$ cat src/rtl/uart_boot_pkg.sv
// ---------------------------------------------------------------------------
// uart_boot_pkg
// Shared definitions for the UART boot loader: the parser state encoding,
// the framing byte values and the checksum test.
// ---------------------------------------------------------------------------
package uart_boot_pkg;

    typedef enum logic [2:0] {
        HUNT   = 3'd0,
        CMD    = 3'd1,
        ADDR_L = 3'd2,
        ADDR_H = 3'd3,
        LEN    = 3'd4,
        DATA   = 3'd5,
        CSUM   = 3'd6
    } state_e;

    localparam logic [7:0] SYNC_BYTE = 8'hA5;
    localparam logic [7:0] CMD_WRITE = 8'h01;
    localparam logic [7:0] CMD_RUN   = 8'h02;

    // A frame is good when the running sum plus the trailing checksum byte
    // wraps to zero.
    function automatic logic csum_ok(input logic [7:0] sum, input logic [7:0] csum);
        logic [7:0] total;
        total = sum + csum;
        return (total == 8'h00);
    endfunction

endpackage

$ cat src/rtl/uart_boot_loader_if.sv
// ---------------------------------------------------------------------------
// uart_boot_loader_if
// Bundles the RX FIFO read port and the RAM write port of the boot loader.
//   fifo_empty  FIFO empty flag            (into loader)
//   fifo_q      FIFO data, non-show-ahead  (into loader)
//   fifo_rdreq  FIFO read request          (from loader)
//   ram_addr    RAM word address           (from loader)
//   ram_wdata   RAM write data             (from loader)
//   ram_we      RAM write enable pulse     (from loader)
// master = the loader, slave = the FIFO/RAM side.
// ---------------------------------------------------------------------------
interface uart_boot_loader_if #(
    parameter int ADDR_W = 13
);
    logic              fifo_empty;
    logic [7:0]        fifo_q;
    logic              fifo_rdreq;
    logic [ADDR_W-1:0] ram_addr;
    logic [31:0]       ram_wdata;
    logic              ram_we;

    modport master (
        input  fifo_empty, fifo_q,
        output fifo_rdreq, ram_addr, ram_wdata, ram_we
    );

    modport slave (
        output fifo_empty, fifo_q,
        input  fifo_rdreq, ram_addr, ram_wdata, ram_we
    );
endinterface

$ cat src/rtl/uart_byte_fetch.sv
// ---------------------------------------------------------------------------
// uart_byte_fetch
// Pulls bytes out of a non-show-ahead FIFO: a read request is issued only
// when the FIFO holds data and no read is outstanding, so the data returned
// one cycle later is presented as a single-cycle byte_valid strobe.
// Throughput is at most one byte every two cycles.
//   clk, rst_n    clock, synchronous active-low reset
//   fifo_empty_i  FIFO empty flag
//   fifo_q_i      FIFO read data (valid the cycle after the request)
//   fifo_rdreq_o  FIFO read request
//   byte_valid_o  byte_o carries a fresh byte this cycle
//   byte_o        fetched byte
// ---------------------------------------------------------------------------
module uart_byte_fetch (
    input  logic       clk,
    input  logic       rst_n,
    input  logic       fifo_empty_i,
    input  logic [7:0] fifo_q_i,
    output logic       fifo_rdreq_o,
    output logic       byte_valid_o,
    output logic [7:0] byte_o
);

    logic rd_pend_q;
    logic rd_pend_d;

    // Requests are held off during reset so no byte is consumed and lost
    // while the parser is being cleared.
    assign fifo_rdreq_o = rst_n && !fifo_empty_i && !rd_pend_q;
    assign rd_pend_d    = fifo_rdreq_o;

    always_ff @(posedge clk) begin
        if (!rst_n) begin
            rd_pend_q <= 1'b0;
        end else begin
            rd_pend_q <= rd_pend_d;
        end
    end

    assign byte_valid_o = rd_pend_q;
    assign byte_o       = fifo_q_i;

endmodule

$ cat src/rtl/uart_boot_loader.sv
// ---------------------------------------------------------------------------
// uart_boot_loader
// Parses checksummed frames from the UART RX FIFO:
//   A5 01 ADDR_LO ADDR_HI LEN DATA*4*LEN CSUM   write LEN words (0 = 256)
//   A5 02 CSUM                                  release the core
// Words are assembled little-endian and written to RAM one per pulse.
//   clk, rst_n   clock, synchronous active-low reset
//   bus          FIFO read port and RAM write port (master modport)
//   core_run     sticky, core may run
//   busy         parser is inside a frame
//   err_csum     sticky checksum / format error
//   err_timeout  one-cycle pulse when a frame stalls too long
// ---------------------------------------------------------------------------
module uart_boot_loader
    import uart_boot_pkg::*;
#(
    parameter int TIMEOUT_CYC = 2_500_000,
    parameter int ADDR_W      = 13
) (
    input  logic                clk,
    input  logic                rst_n,
    uart_boot_loader_if.master  bus,
    output logic                core_run,
    output logic                busy,
    output logic                err_csum,
    output logic                err_timeout
);

    localparam int IDLE_W = $clog2(TIMEOUT_CYC + 1);

    logic              byte_valid;
    logic [7:0]        byte_in;
    logic              rdreq;

    state_e            state_q;
    logic [7:0]        sum_q;
    logic [7:0]        addr_lo_q;
    logic [ADDR_W-1:0] addr_q;
    logic [7:0]        wcnt_q;
    logic [1:0]        byte_idx_q;
    logic [23:0]       word_q;
    logic              is_run_q;
    logic [IDLE_W-1:0] idle_q;
    logic [ADDR_W-1:0] ram_addr_q;
    logic [31:0]       ram_wdata_q;
    logic              ram_we_q;
    logic              core_run_q;
    logic              err_csum_q;
    logic              err_timeout_q;

    logic [7:0]        sum_d;
    logic [31:0]       word_d;
    logic [IDLE_W-1:0] idle_d;

    uart_byte_fetch u_fetch (
        .clk          (clk),
        .rst_n        (rst_n),
        .fifo_empty_i (bus.fifo_empty),
        .fifo_q_i     (bus.fifo_q),
        .fifo_rdreq_o (rdreq),
        .byte_valid_o (byte_valid),
        .byte_o       (byte_in)
    );

    always_comb begin
        sum_d  = sum_q + byte_in;
        // New byte enters at the top; after four bytes the first one sits
        // in bits [7:0].
        word_d = {byte_in, word_q};
        idle_d = idle_q + IDLE_W'(1);
    end

    always_ff @(posedge clk) begin
        if (!rst_n) begin
            state_q       <= HUNT;
            sum_q         <= '0;
            addr_lo_q     <= '0;
            addr_q        <= '0;
            wcnt_q        <= '0;
            byte_idx_q    <= '0;
            word_q        <= '0;
            is_run_q      <= 1'b0;
            idle_q        <= '0;
            ram_addr_q    <= '0;
            ram_wdata_q   <= '0;
            ram_we_q      <= 1'b0;
            core_run_q    <= 1'b0;
            err_csum_q    <= 1'b0;
            err_timeout_q <= 1'b0;
        end else begin
            ram_we_q      <= 1'b0;
            err_timeout_q <= 1'b0;
            // A byte arriving on the expiry cycle takes priority over the
            // timeout.
            if (byte_valid) begin
                idle_q <= '0;
                case (state_q)
                    HUNT: begin
                        if (byte_in == SYNC_BYTE) begin
                            state_q <= CMD;
                            sum_q   <= '0;
                        end
                    end
                    CMD: begin
                        sum_q <= sum_d;
                        if (byte_in == CMD_WRITE) begin
                            is_run_q <= 1'b0;
                            state_q  <= ADDR_L;
                        end else if (byte_in == CMD_RUN) begin
                            is_run_q <= 1'b1;
                            state_q  <= CSUM;
                        end else begin
                            err_csum_q <= 1'b1;
                            state_q    <= HUNT;
                        end
                    end
                    ADDR_L: begin
                        sum_q     <= sum_d;
                        addr_lo_q <= byte_in;
                        state_q   <= ADDR_H;
                    end
                    ADDR_H: begin
                        sum_q <= sum_d;
                        // Only 13 address bits exist; anything above is a
                        // malformed frame.
                        if (byte_in[7:5] != 3'b000) begin
                            err_csum_q <= 1'b1;
                            state_q    <= HUNT;
                        end else begin
                            addr_q  <= ADDR_W'({byte_in[4:0], addr_lo_q});
                            state_q <= LEN;
                        end
                    end
                    LEN: begin
                        sum_q      <= sum_d;
                        // LEN=0 wraps to 255 remaining, i.e. 256 words.
                        wcnt_q     <= byte_in - 8'd1;
                        byte_idx_q <= '0;
                        state_q    <= DATA;
                    end
                    DATA: begin
                        sum_q      <= sum_d;
                        word_q     <= word_d[31:8];
                        byte_idx_q <= byte_idx_q + 2'd1;
                        if (byte_idx_q == 2'd3) begin
                            ram_wdata_q <= word_d;
                            ram_addr_q  <= addr_q;
                            ram_we_q    <= 1'b1;
                            addr_q      <= addr_q + ADDR_W'(1);
                            if (wcnt_q == 8'd0) begin
                                state_q <= CSUM;
                            end else begin
                                wcnt_q <= wcnt_q - 8'd1;
                            end
                        end
                    end
                    CSUM: begin
                        if (csum_ok(sum_q, byte_in)) begin
                            if (is_run_q && !err_csum_q) begin
                                core_run_q <= 1'b1;
                            end
                        end else begin
                            err_csum_q <= 1'b1;
                        end
                        state_q <= HUNT;
                    end
                    default: state_q <= HUNT;
                endcase
            end else if (state_q != HUNT) begin
                if (idle_d == IDLE_W'(TIMEOUT_CYC)) begin
                    idle_q        <= '0;
                    err_timeout_q <= 1'b1;
                    state_q       <= HUNT;
                end else begin
                    idle_q <= idle_d;
                end
            end else begin
                idle_q <= '0;
            end
        end
    end

    assign bus.fifo_rdreq = rdreq;
    assign bus.ram_addr   = ram_addr_q;
    assign bus.ram_wdata  = ram_wdata_q;
    assign bus.ram_we     = ram_we_q;
    assign core_run       = core_run_q;
    assign err_csum       = err_csum_q;
    assign err_timeout    = err_timeout_q;
    assign busy           = (state_q != HUNT);

endmodule

$ cat src/flat_wrapper.sv
// flat-port wrapper written by rule: the top's interface ports become plain ports
module uart_boot_loader_flat import uart_boot_pkg::*;
#(
    parameter int TIMEOUT_CYC = 2_500_000,
    parameter int ADDR_W      = 13
)
  (clk, rst_n, core_run, busy, err_csum, err_timeout, bus_fifo_empty, bus_fifo_q, bus_fifo_rdreq, bus_ram_addr, bus_ram_wdata, bus_ram_we);
  uart_boot_loader_if #(.ADDR_W(ADDR_W)) bus_i ();
  input  logic clk;
  input  logic rst_n;
  output logic core_run;
  output logic busy;
  output logic err_csum;
  output logic err_timeout;
  input wire logic [$bits(bus_i.fifo_empty)-1:0] bus_fifo_empty;
  input wire logic [$bits(bus_i.fifo_q)-1:0] bus_fifo_q;
  output wire logic [$bits(bus_i.fifo_rdreq)-1:0] bus_fifo_rdreq;
  output wire logic [$bits(bus_i.ram_addr)-1:0] bus_ram_addr;
  output wire logic [$bits(bus_i.ram_wdata)-1:0] bus_ram_wdata;
  output wire logic [$bits(bus_i.ram_we)-1:0] bus_ram_we;
  assign bus_i.fifo_empty = bus_fifo_empty;
  assign bus_i.fifo_q = bus_fifo_q;
  assign bus_fifo_rdreq = bus_i.fifo_rdreq;
  assign bus_ram_addr = bus_i.ram_addr;
  assign bus_ram_wdata = bus_i.ram_wdata;
  assign bus_ram_we = bus_i.ram_we;
  uart_boot_loader #(.TIMEOUT_CYC(TIMEOUT_CYC), .ADDR_W(ADDR_W)) u_core (.clk(clk), .rst_n(rst_n), .bus(bus_i), .core_run(core_run), .busy(busy), .err_csum(err_csum), .err_timeout(err_timeout));
endmodule
$ cat config.mk
export PLATFORM = asap7
export DESIGN_NAME = uart_boot_loader_flat
export DESIGN_NICKNAME = d
export VERILOG_FILES = /design/src/rtl/uart_boot_pkg.sv /design/src/rtl/uart_boot_loader_if.sv /design/src/rtl/uart_byte_fetch.sv /design/src/rtl/uart_boot_loader.sv /design/src/flat_wrapper.sv
export SDC_FILE = /design/constraint.sdc
export NUM_CORES = 1
export LEC_CHECK = 0
export BUFFER_PORTS_ARGS = -buffer_cell BUFx2_ASAP7_75t_R
export CAP_MARGIN = 20
export CORE_MARGIN = 1
export CORE_UTILIZATION = 45
export CORNER = BC
export CTS_CLUSTER_SIZE = 30
export DETAILED_ROUTE_END_ITERATION = 8
export MAX_ROUTING_LAYER = M5
export PLACE_DENSITY = 0.67
export SLEW_MARGIN = 15
export SYNTH_ARGS = -nofsm -noshare
export SYNTH_HDL_FRONTEND = slang
export SYNTH_HIERARCHICAL = 1
export SYNTH_MINIMUM_KEEP_SIZE = 0
export SYNTH_SLANG_ARGS = --single-unit
$ cat constraint.sdc
# times in ps, capacitances in fF
create_clock -name clk -period 1060 [get_ports clk]
set_clock_uncertainty 15 [all_clocks]
set_input_delay 265 -clock clk [delete_from_list [all_inputs] [get_ports clk]]
set_output_delay 265 -clock clk [all_outputs]
set_load 2 [all_outputs]
After elaboration in Yosys (flattened, before gate mapping)
Cells that the tools add are included.

storage, ports and cells
  logic and storage cells = 107
  register bits = 139

operators by class
  reductions and logical operators = 33
  muxes and demuxes = 28
  bitwise operators = 2
  equal/unequal tests = 22
  add/sub/neg operators = 6

operator list
  operator                                                               number
  8-bit one-hot mux with 2 select lines                                  2
  3-bit 2-to-1 mux                                                       9
  13-bit 2-to-1 mux                                                      2
  13-bit one-hot mux with 2 select lines                                 1
  8-bit 2-to-1 mux                                                       3
  22-bit by 1-bit adder with 22-bit output, second input constant        1
  22-bit equality test, second input constant                            1
  3-bit one-hot mux with 6 select lines                                  1
  8-bit logical NOT                                                      2
  8-bit by 1-bit subtractor with 8-bit output, second input constant     2
  13-bit by 1-bit adder with 13-bit output, second input constant        1
  3-bit AND reduction                                                    4
  4-bit AND reduction                                                    3
  2-bit nonzero test                                                     6
  2-bit != test, second input constant                                   5
  3-bit equality test, second input constant                             3
  3-bit by 2-bit != test with 1-bit output, second input constant        3
  3-bit nonzero test                                                     3
  8-bit adder                                                            1
  8-bit by 1-bit equality test with 1-bit output, second input constant  1
  8-bit by 2-bit equality test with 1-bit output, second input constant  1
  8-bit equality test, second input constant                             1
  1-bit 2-to-1 mux                                                       8
  3-bit by 2-bit equality test with 1-bit output, second input constant  2
  16 further kinds                                                       25

Longest topological paths before layout
Gate-level depths: netlist of the first run.

  depth in word-level cells = 5
  depth in mapped cells = 14
  mapped depth without buffers = 12

By module
Netlist of the first run, hierarchy kept.

by module, submodules not included
  module            sequential area each (um^2)  instances  area an instance (um^2)  cells each
  uart_boot_loader  40.241                       1          100.617                  805
  uart_byte_fetch   0.292                        1          1.181                    13

Worst setup path before layout of the first run
No wires, ideal clock.

  path type = input -> output
  from = in bus_fifo_empty
  to = out bus_fifo_rdreq
  arrival = 290.2 ps
  path buffers = 0
  required time = 780.0 ps
  setup slack = 489.8 ps
  cell stages on the path = 2
  path through = INVx2 -> AND3x2

between the ends
  longest elaborated chain between the ends = 3

ends and longest elaborated chain
  item                             RTL line               RTL
  start, declared                  flat_wrapper.sv:15     input wire logic [$bits(bus_i.fifo_empty)-1:0] bus_fifo_empty;
  1-bit logical NOT                uart_byte_fetch.sv:29  assign fifo_rdreq_o = rst_n && !fifo_empty_i && !rd_pend_q;
  1-bit logical AND (2 in series)  uart_byte_fetch.sv:29
  end, declared                    flat_wrapper.sv:17     output wire logic [$bits(bus_i.fifo_rdreq)-1:0] bus_fifo_rdreq;

Every way passes these cells.

Final worst setup path of the first run
  from = in rst_n
  to = out bus_fifo_rdreq

between the ends
  longest elaborated chain between the ends = 2

ends and longest elaborated chain
  item                             RTL line               RTL
  start, declared                  flat_wrapper.sv:10     input logic rst_n;
  1-bit logical AND (2 in series)  uart_byte_fetch.sv:29

Every way passes these cells.

==> results_dict.tcl, run 1 <==
set metrics [dict create \
    track_usage_pct 10.3 \
    clk_pin_slew_ps 13 \
    ios 62 \
    vias 6856 \
    cts_sinks 139 \
    syn_area_per_cell_um2 0.124 \
    globalRoutem4Util_pct 2.49 \
    clock_latency_ps 64 \
    cts_buffers 17 \
    critical_path_class "in2out" \
    synth.distinct_cells 39 \
    nets 849 \
    synthesis.area_um2 102 \
    grt_pass1_vias 6112 \
    slowest_delay_ps 29 \
    power_density_mw_per_mm2 3930 \
    cp_common_cell "BUFx2" \
    synth_fp_nets 831 \
    worst_setup_path_end_kind "output pin" \
    globalRoutem3Util_pct 14.6 \
    cp_data_arrival_time_ps 338 \
    drc 0 \
    netlist_top_cells_count "DFFHQNx1, INVx1, NAND2x1" \
    netlist_top_cells_area "DFFHQNx1, OA211x2, NAND2x1, INVx1, BUFx2" \
    start_util_pct 45.7 \
    totalWireLength_um 1830 \
    htree_levels 4 \
    crit_fanout 22 \
    core_um2 223 \
    synth_warnings 34 \
    post-place-ws_ps 441 \
    vdd_drop_max_mv 1.33 \
    num_rows 55 \
    synth_most_common_cell "DFFHQNx1" \
    multiInputGateArea_um2 51.0 \
    ys_seq_elements 139 \
    rsz0062_at_grt "false" \
    slew-limit-headroom_pct 40.9 \
    cts_tree "done" \
    min_path_type "reg2reg" \
    async_flop_share_pct 0 \
    synthCells 818 \
    syn2layout_area_growth_pct 9.84 \
    wl_per_cell_um 1.91 \
    cap_violations 0 \
    seqCellArea_um2 40.5 \
    tightestPinTransition_ps 189 \
    drtPass1Iterations 4 \
    drv_slew 0 \
    setup_violations 0 \
    period_share_pct 58.3 \
    leakagePower_nw 72.7 \
    vias_per_cell 7.15 \
    critPathRequiredTime_ps 780 \
    grt_busiest_layer "M2" \
    drt_iter0_markers 191 \
    grt_max_degree 94 \
    globalplace.congestion 0.592 \
    fin_crit_ps 618 \
    cts-hold-fix-buffers 0 \
    die_w_um 17.0 \
    grt_overflow 0 \
    synth-main-ff-cell "DFFHQNx1" \
    critPathTopFamily "buffers and inverters" \
    drtAntennaViolNets 0 \
    n_fill_cell 1161 \
    startpoint_type "input pin" \
    ys_seq_area_share_pct 39.8 \
    use_m2_pct 19.9 \
    drive_gt1_share_pct 32.7 \
    hpwlAfterDp_um 1230 \
    yosysTopAreaCell "DFFHQNx1" \
    clk_path_buf_depth 2 \
    die_area_um2 290 \
    min_from "u_core/bus.ram_addr[0]$_SDFFE_PN0P_" \
    crit_slowest_cell "BUFx2" \
    cts_resized 0 \
    fmax_ghz 1.62 \
    yosysTopAreaCellShare_pct 39.8 \
    final_hold_viol_count 0 \
    r2r-start "u_core/u_fetch/byte_valid_o$_SDFF_PN0_" \
    crit_chain "BUFx2, AND3x2, BUFx2" \
    portBuffers 61 \
    antennaDiodeCount 0 \
    fin_ws_ps 442 \
    root_buffer "BUFx4" \
    cts_setup_buffers 0 \
    fp.dieH_um 17.0 \
    grt_pass1_wl_um 2970 \
    status "completed" \
    startpoint "rst_n" \
    critPathBufInv 2 \
    tns_ps 0 \
]
-- worst paths after layout --
| check | to | slack [ps] | cells past startpoint |
|---|---|---|---|
| worst max register to register | u_core/bus.ram_wdata[17]$_SDFFE_PN0P_ | 640 | 8 |
| worst min register to register | u_core/bus.ram_addr[0]$_SDFFE_PN0P_ | 28 | 1 |
| worst max-delay path | bus_fifo_rdreq | 442 | 3 |
| worst min-delay path | u_core/bus.ram_addr[0]$_SDFFE_PN0P_ | 28 | 1 |
-- state kept, by name, summed over array words and instances (netlist names), 2 cells and up --
name / count
u_core/byte_idx_q: 2
u_core/word_q: 24
u_core/wcnt_q: 8
u_core/bus.ram_addr: 13
u_core/addr_q: 13
u_core/bus.ram_wdata: 32
u_core/state_q: 3
u_core/addr_lo_q: 8
u_core/idle_q: 22
u_core/sum_q: 8
-- stage by stage --
step	area, um^2	hold slack, ps	power (mW)	utilization [%]	cells
6_report	112	27.6	0.439	50.2	959
2_1_floorplan	102	23.9	0.216	-	818
5_1_grt	112	29.1	0.448	50.2	959
3_3_place_gp	105	26.9	0.217	47.1	927
4_1_cts	112	27.0	0.442	50.2	959
3_5_place_dp	105	26.9	0.217	47.1	927
-- cells in the final DEF, fill, tap and decap left out, types with 2 or more instances in the layout --
cell	n
AND2x2	24
AND3x1	34
AND3x2	3
AND4x1	11
AO21x1	30
AO221x1	3
AO22x1	7
AO32x1	4
AOI21x1	10
AOI221x1	2
BUFx10	16
BUFx2	61
BUFx24	2
BUFx3	3
CKINVDCx5p33	2
CKINVDCx6p67	3
DFFHQNx1	139
FAx1	2
INVx1	123
INVx5	4
INVx6	3
MAJx2	4
NAND2x1	104
NOR2x1	20
NOR3x1	2
OA211x2	87
OA21x2	20
OA31x2	2
OAI21x1	17
OAI22x1	6
OR2x2	17
OR3x1	35
OR4x1	13
OR4x2	2
OR5x1	5
XNOR2x2	13
XOR2x2	7
-- cells by family after synthesis --
| logic type | Yosys count | synth area share [%] |
|---|---|---|
| AO/OA/AOI/OAI | 192 | 21.8 |
| XOR/XNOR | 21 | 3.32 |
| adder cells (fa/ha/maj) | 6 | 0.917 |
| buffers and inverters | 189 | 10.1 |
| flip-flops | 139 | 39.8 |
| AND/OR/NAND/NOR | 271 | 24.0 |
-- where the power goes --
| part | internal (mW) | switching [mW] | leakage, nW |
|---|---|---|---|
| sequential | 0.198 | 0.0000900 | 22.9 |
| combinational | 0.00453 | 0.00823 | 44.3 |
| clock | 0.131 | 0.0978 | 5.50 |
-- layout make-up --
cell class              instances  share of cell area, %
clock buffers                  20                   4.00
multi-input cells             490                   45.6
inverters                     124                   4.86
flip-flops and latches        139                   36.2
repair buffers                 64                   4.21
clock inverters                12                   2.19
well taps                     110                   2.87
-- metal layers --
layer,wire length [um],vias up
M4,130,45
M6,0,0
M3,846,298
M1,-,2773
M2,814,3740
M7,0,-
M5,40,0
(Power assumes the default switching activity.)
==> inputs of run 2 (changes only) <==
Settings changed: ABC_AREA set to 1, PLACE_DENSITY 0.67 to 0.69.
Clock period 1060 ps to 567 ps, I/O delays scaled along.
==> run 2 against run 1 <==
Against the previous run: worst hold slack lost 5.9 ps; sequential cell count is the same; area after synthesis grew 4.5%; worst setup slack lost 260 ps; largest power group unchanged; largest cell class unchanged; non-clock buffer count grew 1.
==> results_dict.tcl, run 2 <==
set metrics [dict create \
    start_util_pct 45.9 \
    cts_resized 0 \
    finalInstanceArea_um2 118 \
    n_fill_cell 1184 \
    synthCells 864 \
    grt_pass1_vias 6356 \
    synth_most_common_cell "OA21x2" \
    wl_m3_um 884 \
    worst_setup_path_end_kind "output pin" \
    setup_violations 0 \
    multiInputGateArea_um2 55.2 \
    portBuffers 61 \
    ios 62 \
    final_common_cell "OA21x2" \
    clk_pin_slew_ps 13 \
    root_buffer "BUFx4" \
    leakagePower_nw 80.5 \
    drc 0 \
    min_path_type "reg2reg" \
    tns_ps 0 \
    wl_m4_um 103 \
    fin_crit_ps 386 \
    tightestPinTransition_ps 202 \
    cp_data_arrival_time_ps 230 \
    synth_warnings 34 \
    min_from "u_core/bus.ram_addr[7]$_SDFFE_PN0P_" \
    ys_seq_elements 139 \
    htree_levels 4 \
    regToRegSetupSlack_ps 212 \
    cts_sinks 139 \
    synth_fp_nets 877 \
    totalWireLength_um 1870 \
    cts_tree "done" \
    drtPass1Iterations 3 \
    cts-hold-fix-buffers 0 \
    track_usage_pct 10.0 \
    startpoint_type "input pin" \
    grt_pass1_wl_um 3030 \
    cts_setup_buffers 0 \
    m2_length_um 843 \
    rr_worst_depth 8 \
    crit_fanout 34 \
    period_share_pct 68.1 \
    min_to "u_core/bus.ram_addr[7]$_SDFFE_PN0P_" \
    netlist_top_cells_area "DFFHQNx1, OA21x2, INVx1, NOR2x1, NAND2x1" \
    synth-main-ff-cell "DFFHQNx1" \
    synthesis.area_um2 106 \
    antennaDiodeCount 0 \
    vdd_drop_max_mv 2.49 \
    die_w_um 17.4 \
    drt_iter0_markers 115 \
    vias 6970 \
    drv_slew 0 \
    r2r-end "u_core/addr_q[6]$_SDFFE_PN0P_" \
    yosysTopAreaCell "DFFHQNx1" \
    synth.distinct_cells 37 \
    cts_buffers 17 \
    final_hold_viol_count 0 \
    async_flop_share_pct 0 \
    rsz0062_at_grt "false" \
    fmax_ghz 2.59 \
    die_area_um2 302 \
    power_density_mw_per_mm2 6830 \
    globalplace.congestion 0.577 \
    nets 912 \
    netlist_top_cells_count "OA21x2, INVx1, DFFHQNx1" \
    syn_area_per_cell_um2 0.123 \
    slew-limit-headroom_pct 36.9 \
    fp.dieH_um 17.4 \
    critical_path_class "in2out" \
    grt_max_degree 78 \
    critPathRequiredTime_ps 410 \
    drtAntennaViolNets 0 \
    largest_reg_flops 32 \
    wl_per_cell_um 1.83 \
    layout_common_cells "OA21x2, INVx1, DFFHQNx1" \
    syn2layout_area_growth_pct 10.6 \
    clk_path_buf_depth 2 \
    seqCellArea_um2 40.5 \
    num_rows 56 \
    cap_violations 0 \
    yosysTopAreaCellShare_pct 38.1 \
    hpwlAfterDp_um 1280 \
    drive_gt1_share_pct 38.4 \
    place_area_um2 111 \
    grt_overflow 0 \
    ys_seq_area_share_pct 38.1 \
    core_um2 232 \
    min_delay_path_depth 1 \
    status "completed" \
    clock_latency_ps 65 \
    r2r-start "u_core/state_q[2]$_SDFFE_PN0P_" \
    vias_per_cell 6.81 \
]
[run 2: cell types whose count changed after synthesis, sizes merged, moves of 9 or more]
cell,change
OR2,-9
AND3,-12
OA211,-71
XOR2,+9
OR4,-11
BUF,-16
INV,+29
NOR2,+71
NAND2,-43
AOI21,+16
OR3,-34
OA21,+134
[run 2: cell families after synthesis]
| group | Yosys count | share of synthesized area, % |
|---|---|---|
| AO/OA/AOI/OAI | 257 | 25.7 |
| buffers and inverters | 202 | 9.96 |
| XOR/XNOR | 23 | 3.47 |
| AND/OR/NAND/NOR | 239 | 22.1 |
| adder cells (fa/ha/maj) | 4 | 0.630 |
| flip-flops | 139 | 38.1 |
[run 2: worst max-delay path, cell delays in order]
cell and delay, ps:
BUFx2 38, NAND2x2 22, NOR2x1 9, BUFx2 16
[run 2: per-layer routing]
| layer | vias up | track usage (%) | part of all wire [%] |
|---|---|---|---|
| M4 | 53 | 2.13 | 5.5 |
| M3 | 248 | 14.5 | 47 |
| M1 | 2839 | - | - |
| M6 | 0 | - | 0 |
| M2 | 3830 | 18.9 | 45 |
| M7 | - | - | 0 |
| M5 | 0 | 2.09 | 2.2 |
[run 2: worst max path at each step]
stage                        startpoint                      endpoint  slack, ps  depth (start not counted)
after CTS                         rst_n                bus_fifo_rdreq        177                          4
after floorplan           bus_fifo_q[0]  u_core/err_csum$_SDFFE_PN0P_        176                         14
after detailed placement  bus_fifo_q[0]  u_core/err_csum$_SDFFE_PN0P_        176                         13
final                             rst_n                bus_fifo_rdreq        181                          4
after global routing              rst_n                bus_fifo_rdreq        175                          4
after global placement    bus_fifo_q[0]  u_core/err_csum$_SDFFE_PN0P_        178                         13
[run 2: through the flow]
stage	hold slack (ps)	worst slack (ps)	power, mW	cells	utilization [%]
finish	21.6	181	0.804	1024	50.8
global placement	21.1	178	0.409	992	47.7
global route	22.5	175	0.821	1024	50.8
CTS	22.0	177	0.809	1024	50.8
floorplan	20.1	176	0.408	864	-
detailed placement	21.8	176	0.409	992	47.7
[run 2: power breakdown]
group	internal, mW	switching (mW)	leakage (nW)
sequential	0.370	0.000168	22.9
clock	0.217	0.190	5.15
combinational	0.00909	0.0182	52.4
total	0.596	0.208	80.5
[run 2: area by class of cell]
| class | count | share of cell area, % |
|---|---|---|
| timing repair buffer | 65 | 4.08 |
| multi-input combinational | 523 | 46.9 |
| sequential | 139 | 34.4 |
| clock inverter | 13 | 2.71 |
| clock buffer | 19 | 3.33 |
| inverter | 153 | 5.74 |
| tap | 112 | 2.77 |
==> inputs of run 3 (changes only) <==
Settings changed: PLACE_DENSITY 0.69 to 0.67.
Clock period 567 ps to 380 ps, I/O delays scaled along.
==> run 3 against run 2 <==
Against the previous run: core utilization rose by 0.40 points; first-iteration DRC count increased by 19%; cell area rose by 0.78%; worst hold slack got worse by 0.24 ps; clock power grew 61%; global-route usage rose by 0.069 points; count of clock-buffer cells in the layout up 1; routed wire length is 2.3% higher; die area unchanged; largest cell class unchanged; via count decreased by 0.40%.
==> results_dict.tcl, run 3 (same netlist as run 2, synthesis figures left out) <==
set metrics [dict create \
    status "completed" \
    ios 62 \
    grt_pass1_vias 6403 \
    die_area_um2 302 \
    wl_per_cell_um 1.86 \
    antennaDiodeCount 0 \
    totalWireLength_um 1920 \
    rr_worst_depth 13 \
    finalInstanceArea_um2 119 \
    tightestPinTransition_ps 118 \
    syn2layout_area_growth_pct 11.5 \
    cts_tree "done" \
    cts_sinks 139 \
    power_density_mw_per_mm2 10500 \
    nets 920 \
    timing.hold.ws_ps 21.4 \
    hpwlAfterDp_um 1320 \
    die_w_um 17.4 \
    slew-limit-headroom_pct 63.1 \
    num_rows 56 \
    vias_per_cell 6.73 \
    cap_violations 0 \
    htree_levels 4 \
    drive_gt1_share_pct 38.9 \
    clk_pin_slew_ps 13 \
    drtAntennaViolNets 0 \
    root_buffer "BUFx4" \
    final_common_cell "OA21x2" \
    vias 6942 \
    crit_chain "AND3x1, INVx1, BUFx2" \
    portBuffers 61 \
    drtPass1Iterations 3 \
    critPathRequiredTime_ps 270 \
    r2r-end "u_core/idle_q[3]$_SDFF_PP0_" \
    period_share_pct 86.3 \
    cp_data_arrival_time_ps 218 \
    largest_reg_flops 32 \
    critical_path_class "reg2out" \
    tns_ps 0 \
    min_delay_path_depth 1 \
    globalplace.congestion 0.583 \
    leakagePower_nw 82.0 \
    grt_overflow 0 \
    clk_path_buf_depth 2 \
    final_hold_viol_count 0 \
    startpoint_type "flip-flop" \
    cts_buffers 17 \
    cts_resized 0 \
    cts_setup_buffers 0 \
    track_usage_pct 10.1 \
    fp.dieH_um 17.4 \
    drt_iter0_markers 137 \
    vdd_drop_max_mv 5.02 \
    cts-hold-fix-buffers 0 \
    r2r-start "u_core/idle_q[0]$_SDFF_PP0_" \
    critPathBufInv 2 \
    grt_pass1_wl_um 3080 \
    n_fill_cell 1203 \
    drv_slew 0 \
    drc 0 \
    core_um2 232 \
    critPathTopFamily "buffers and inverters" \
    crit_slowest_cell "DFFHQNx1" \
    grt_max_degree 53 \
    rsz0062_at_grt "false" \
    regToRegSetupSlack_ps 65 \
    clock_latency_ps 64 \
    layout_common_cells "OA21x2, INVx1, DFFHQNx1" \
    fin_crit_ps 328 \
    setup_violations 0 \
    fmax_ghz 3.05 \
    place_area_um2 111 \
    path_depth 3 \
    cp-endpoint "busy" \
    min_path_type "reg2reg" \
    worst_setup_path_end_kind "output pin" \
    slowest_delay_ps 53 \
    start_util_pct 45.9 \
    crit_fanout 13 \
    startpoint "u_core/state_q[2]$_SDFFE_PN0P_" \
]
## run 3: cell count changes in the layout (fill, tap and decap cells not counted), sizes merged
| cell | change |
|---|---|
| BUF | +9 |
| INV | +1 |
| CKINVDC | -2 |
## run 3: per-layer routing
metal | part of all wire (%) | global-route usage [%] | routed length [um]
M2 | 46 | 19.5 | 875
M3 | 47 | 14.5 | 895
M4 | 5.3 | 1.86 | 102
M5 | 2.1 | 2.00 | 41
M6 | 0 | - | 0
M7 | 0 | - | 0
## run 3: layout make-up
type | instances | area [um^2] | area share [%]
clock buffers | 20 | 4.48 | 3.77
clock inverters | 12 | 2.80 | 2.36
flip-flops and latches | 139 | 40.5 | 34.2
multi-input cells | 523 | 55.2 | 46.6
well taps | 112 | 3.27 | 2.75
inverters | 153 | 6.75 | 5.69
repair buffers | 73 | 5.55 | 4.68
## run 3: worst reg2reg max path, stage by stage (launching register included)
cell	delay (ps)
DFFHQNx1	48
NOR2x2	22
NAND2x2	25
NOR2x2	19
NAND2x2	18
NOR2x2	15
NAND2x2	16
NOR2x2	11
OAI21x1	11
NOR2x1	13
AOI21x1	41
NAND3x2	12
BUFx3	26
NOR2x1	14
## run 3: how the worst min path moves through the flow
stage / slack (ps) / from / end
after floorplan: 20 / u_core/bus.ram_addr[7]$_SDFFE_PN0P_ / u_core/bus.ram_addr[7]$_SDFFE_PN0P_
after global placement: 21 / u_core/bus.ram_addr[7]$_SDFFE_PN0P_ / u_core/bus.ram_addr[7]$_SDFFE_PN0P_
after detailed placement: 21 / u_core/bus.ram_addr[7]$_SDFFE_PN0P_ / u_core/bus.ram_addr[7]$_SDFFE_PN0P_
after CTS: 22 / u_core/bus.ram_addr[7]$_SDFFE_PN0P_ / u_core/bus.ram_addr[7]$_SDFFE_PN0P_
after global routing: 23 / u_core/bus.ram_addr[7]$_SDFFE_PN0P_ / u_core/bus.ram_addr[7]$_SDFFE_PN0P_
final: 21 / u_core/bus.ram_addr[7]$_SDFFE_PN0P_ / u_core/bus.ram_addr[7]$_SDFFE_PN0P_
## run 3: where the power goes
| group | leakage (nW) | switching [mW] | internal (mW) |
|---|---|---|---|
| clock | 5.67 | 0.288 | 0.368 |
| sequential | 22.9 | 0.000252 | 0.551 |
| combinational | 53.4 | 0.0274 | 0.0141 |
## run 3: per-stage QoR
step | total power [mW] | setup WS, ps | std cells | util (%)
floorplan | 0.608 | 36.2 | 864 | -
global placement | 0.612 | 47.1 | 1000 | 48.0
detailed placement | 0.612 | 43.1 | 1000 | 48.0
CTS | 1.25 | 51.8 | 1032 | 51.2
global route | 1.27 | 43.8 | 1032 | 51.2
finish | 1.25 | 52.0 | 1032 | 51.2
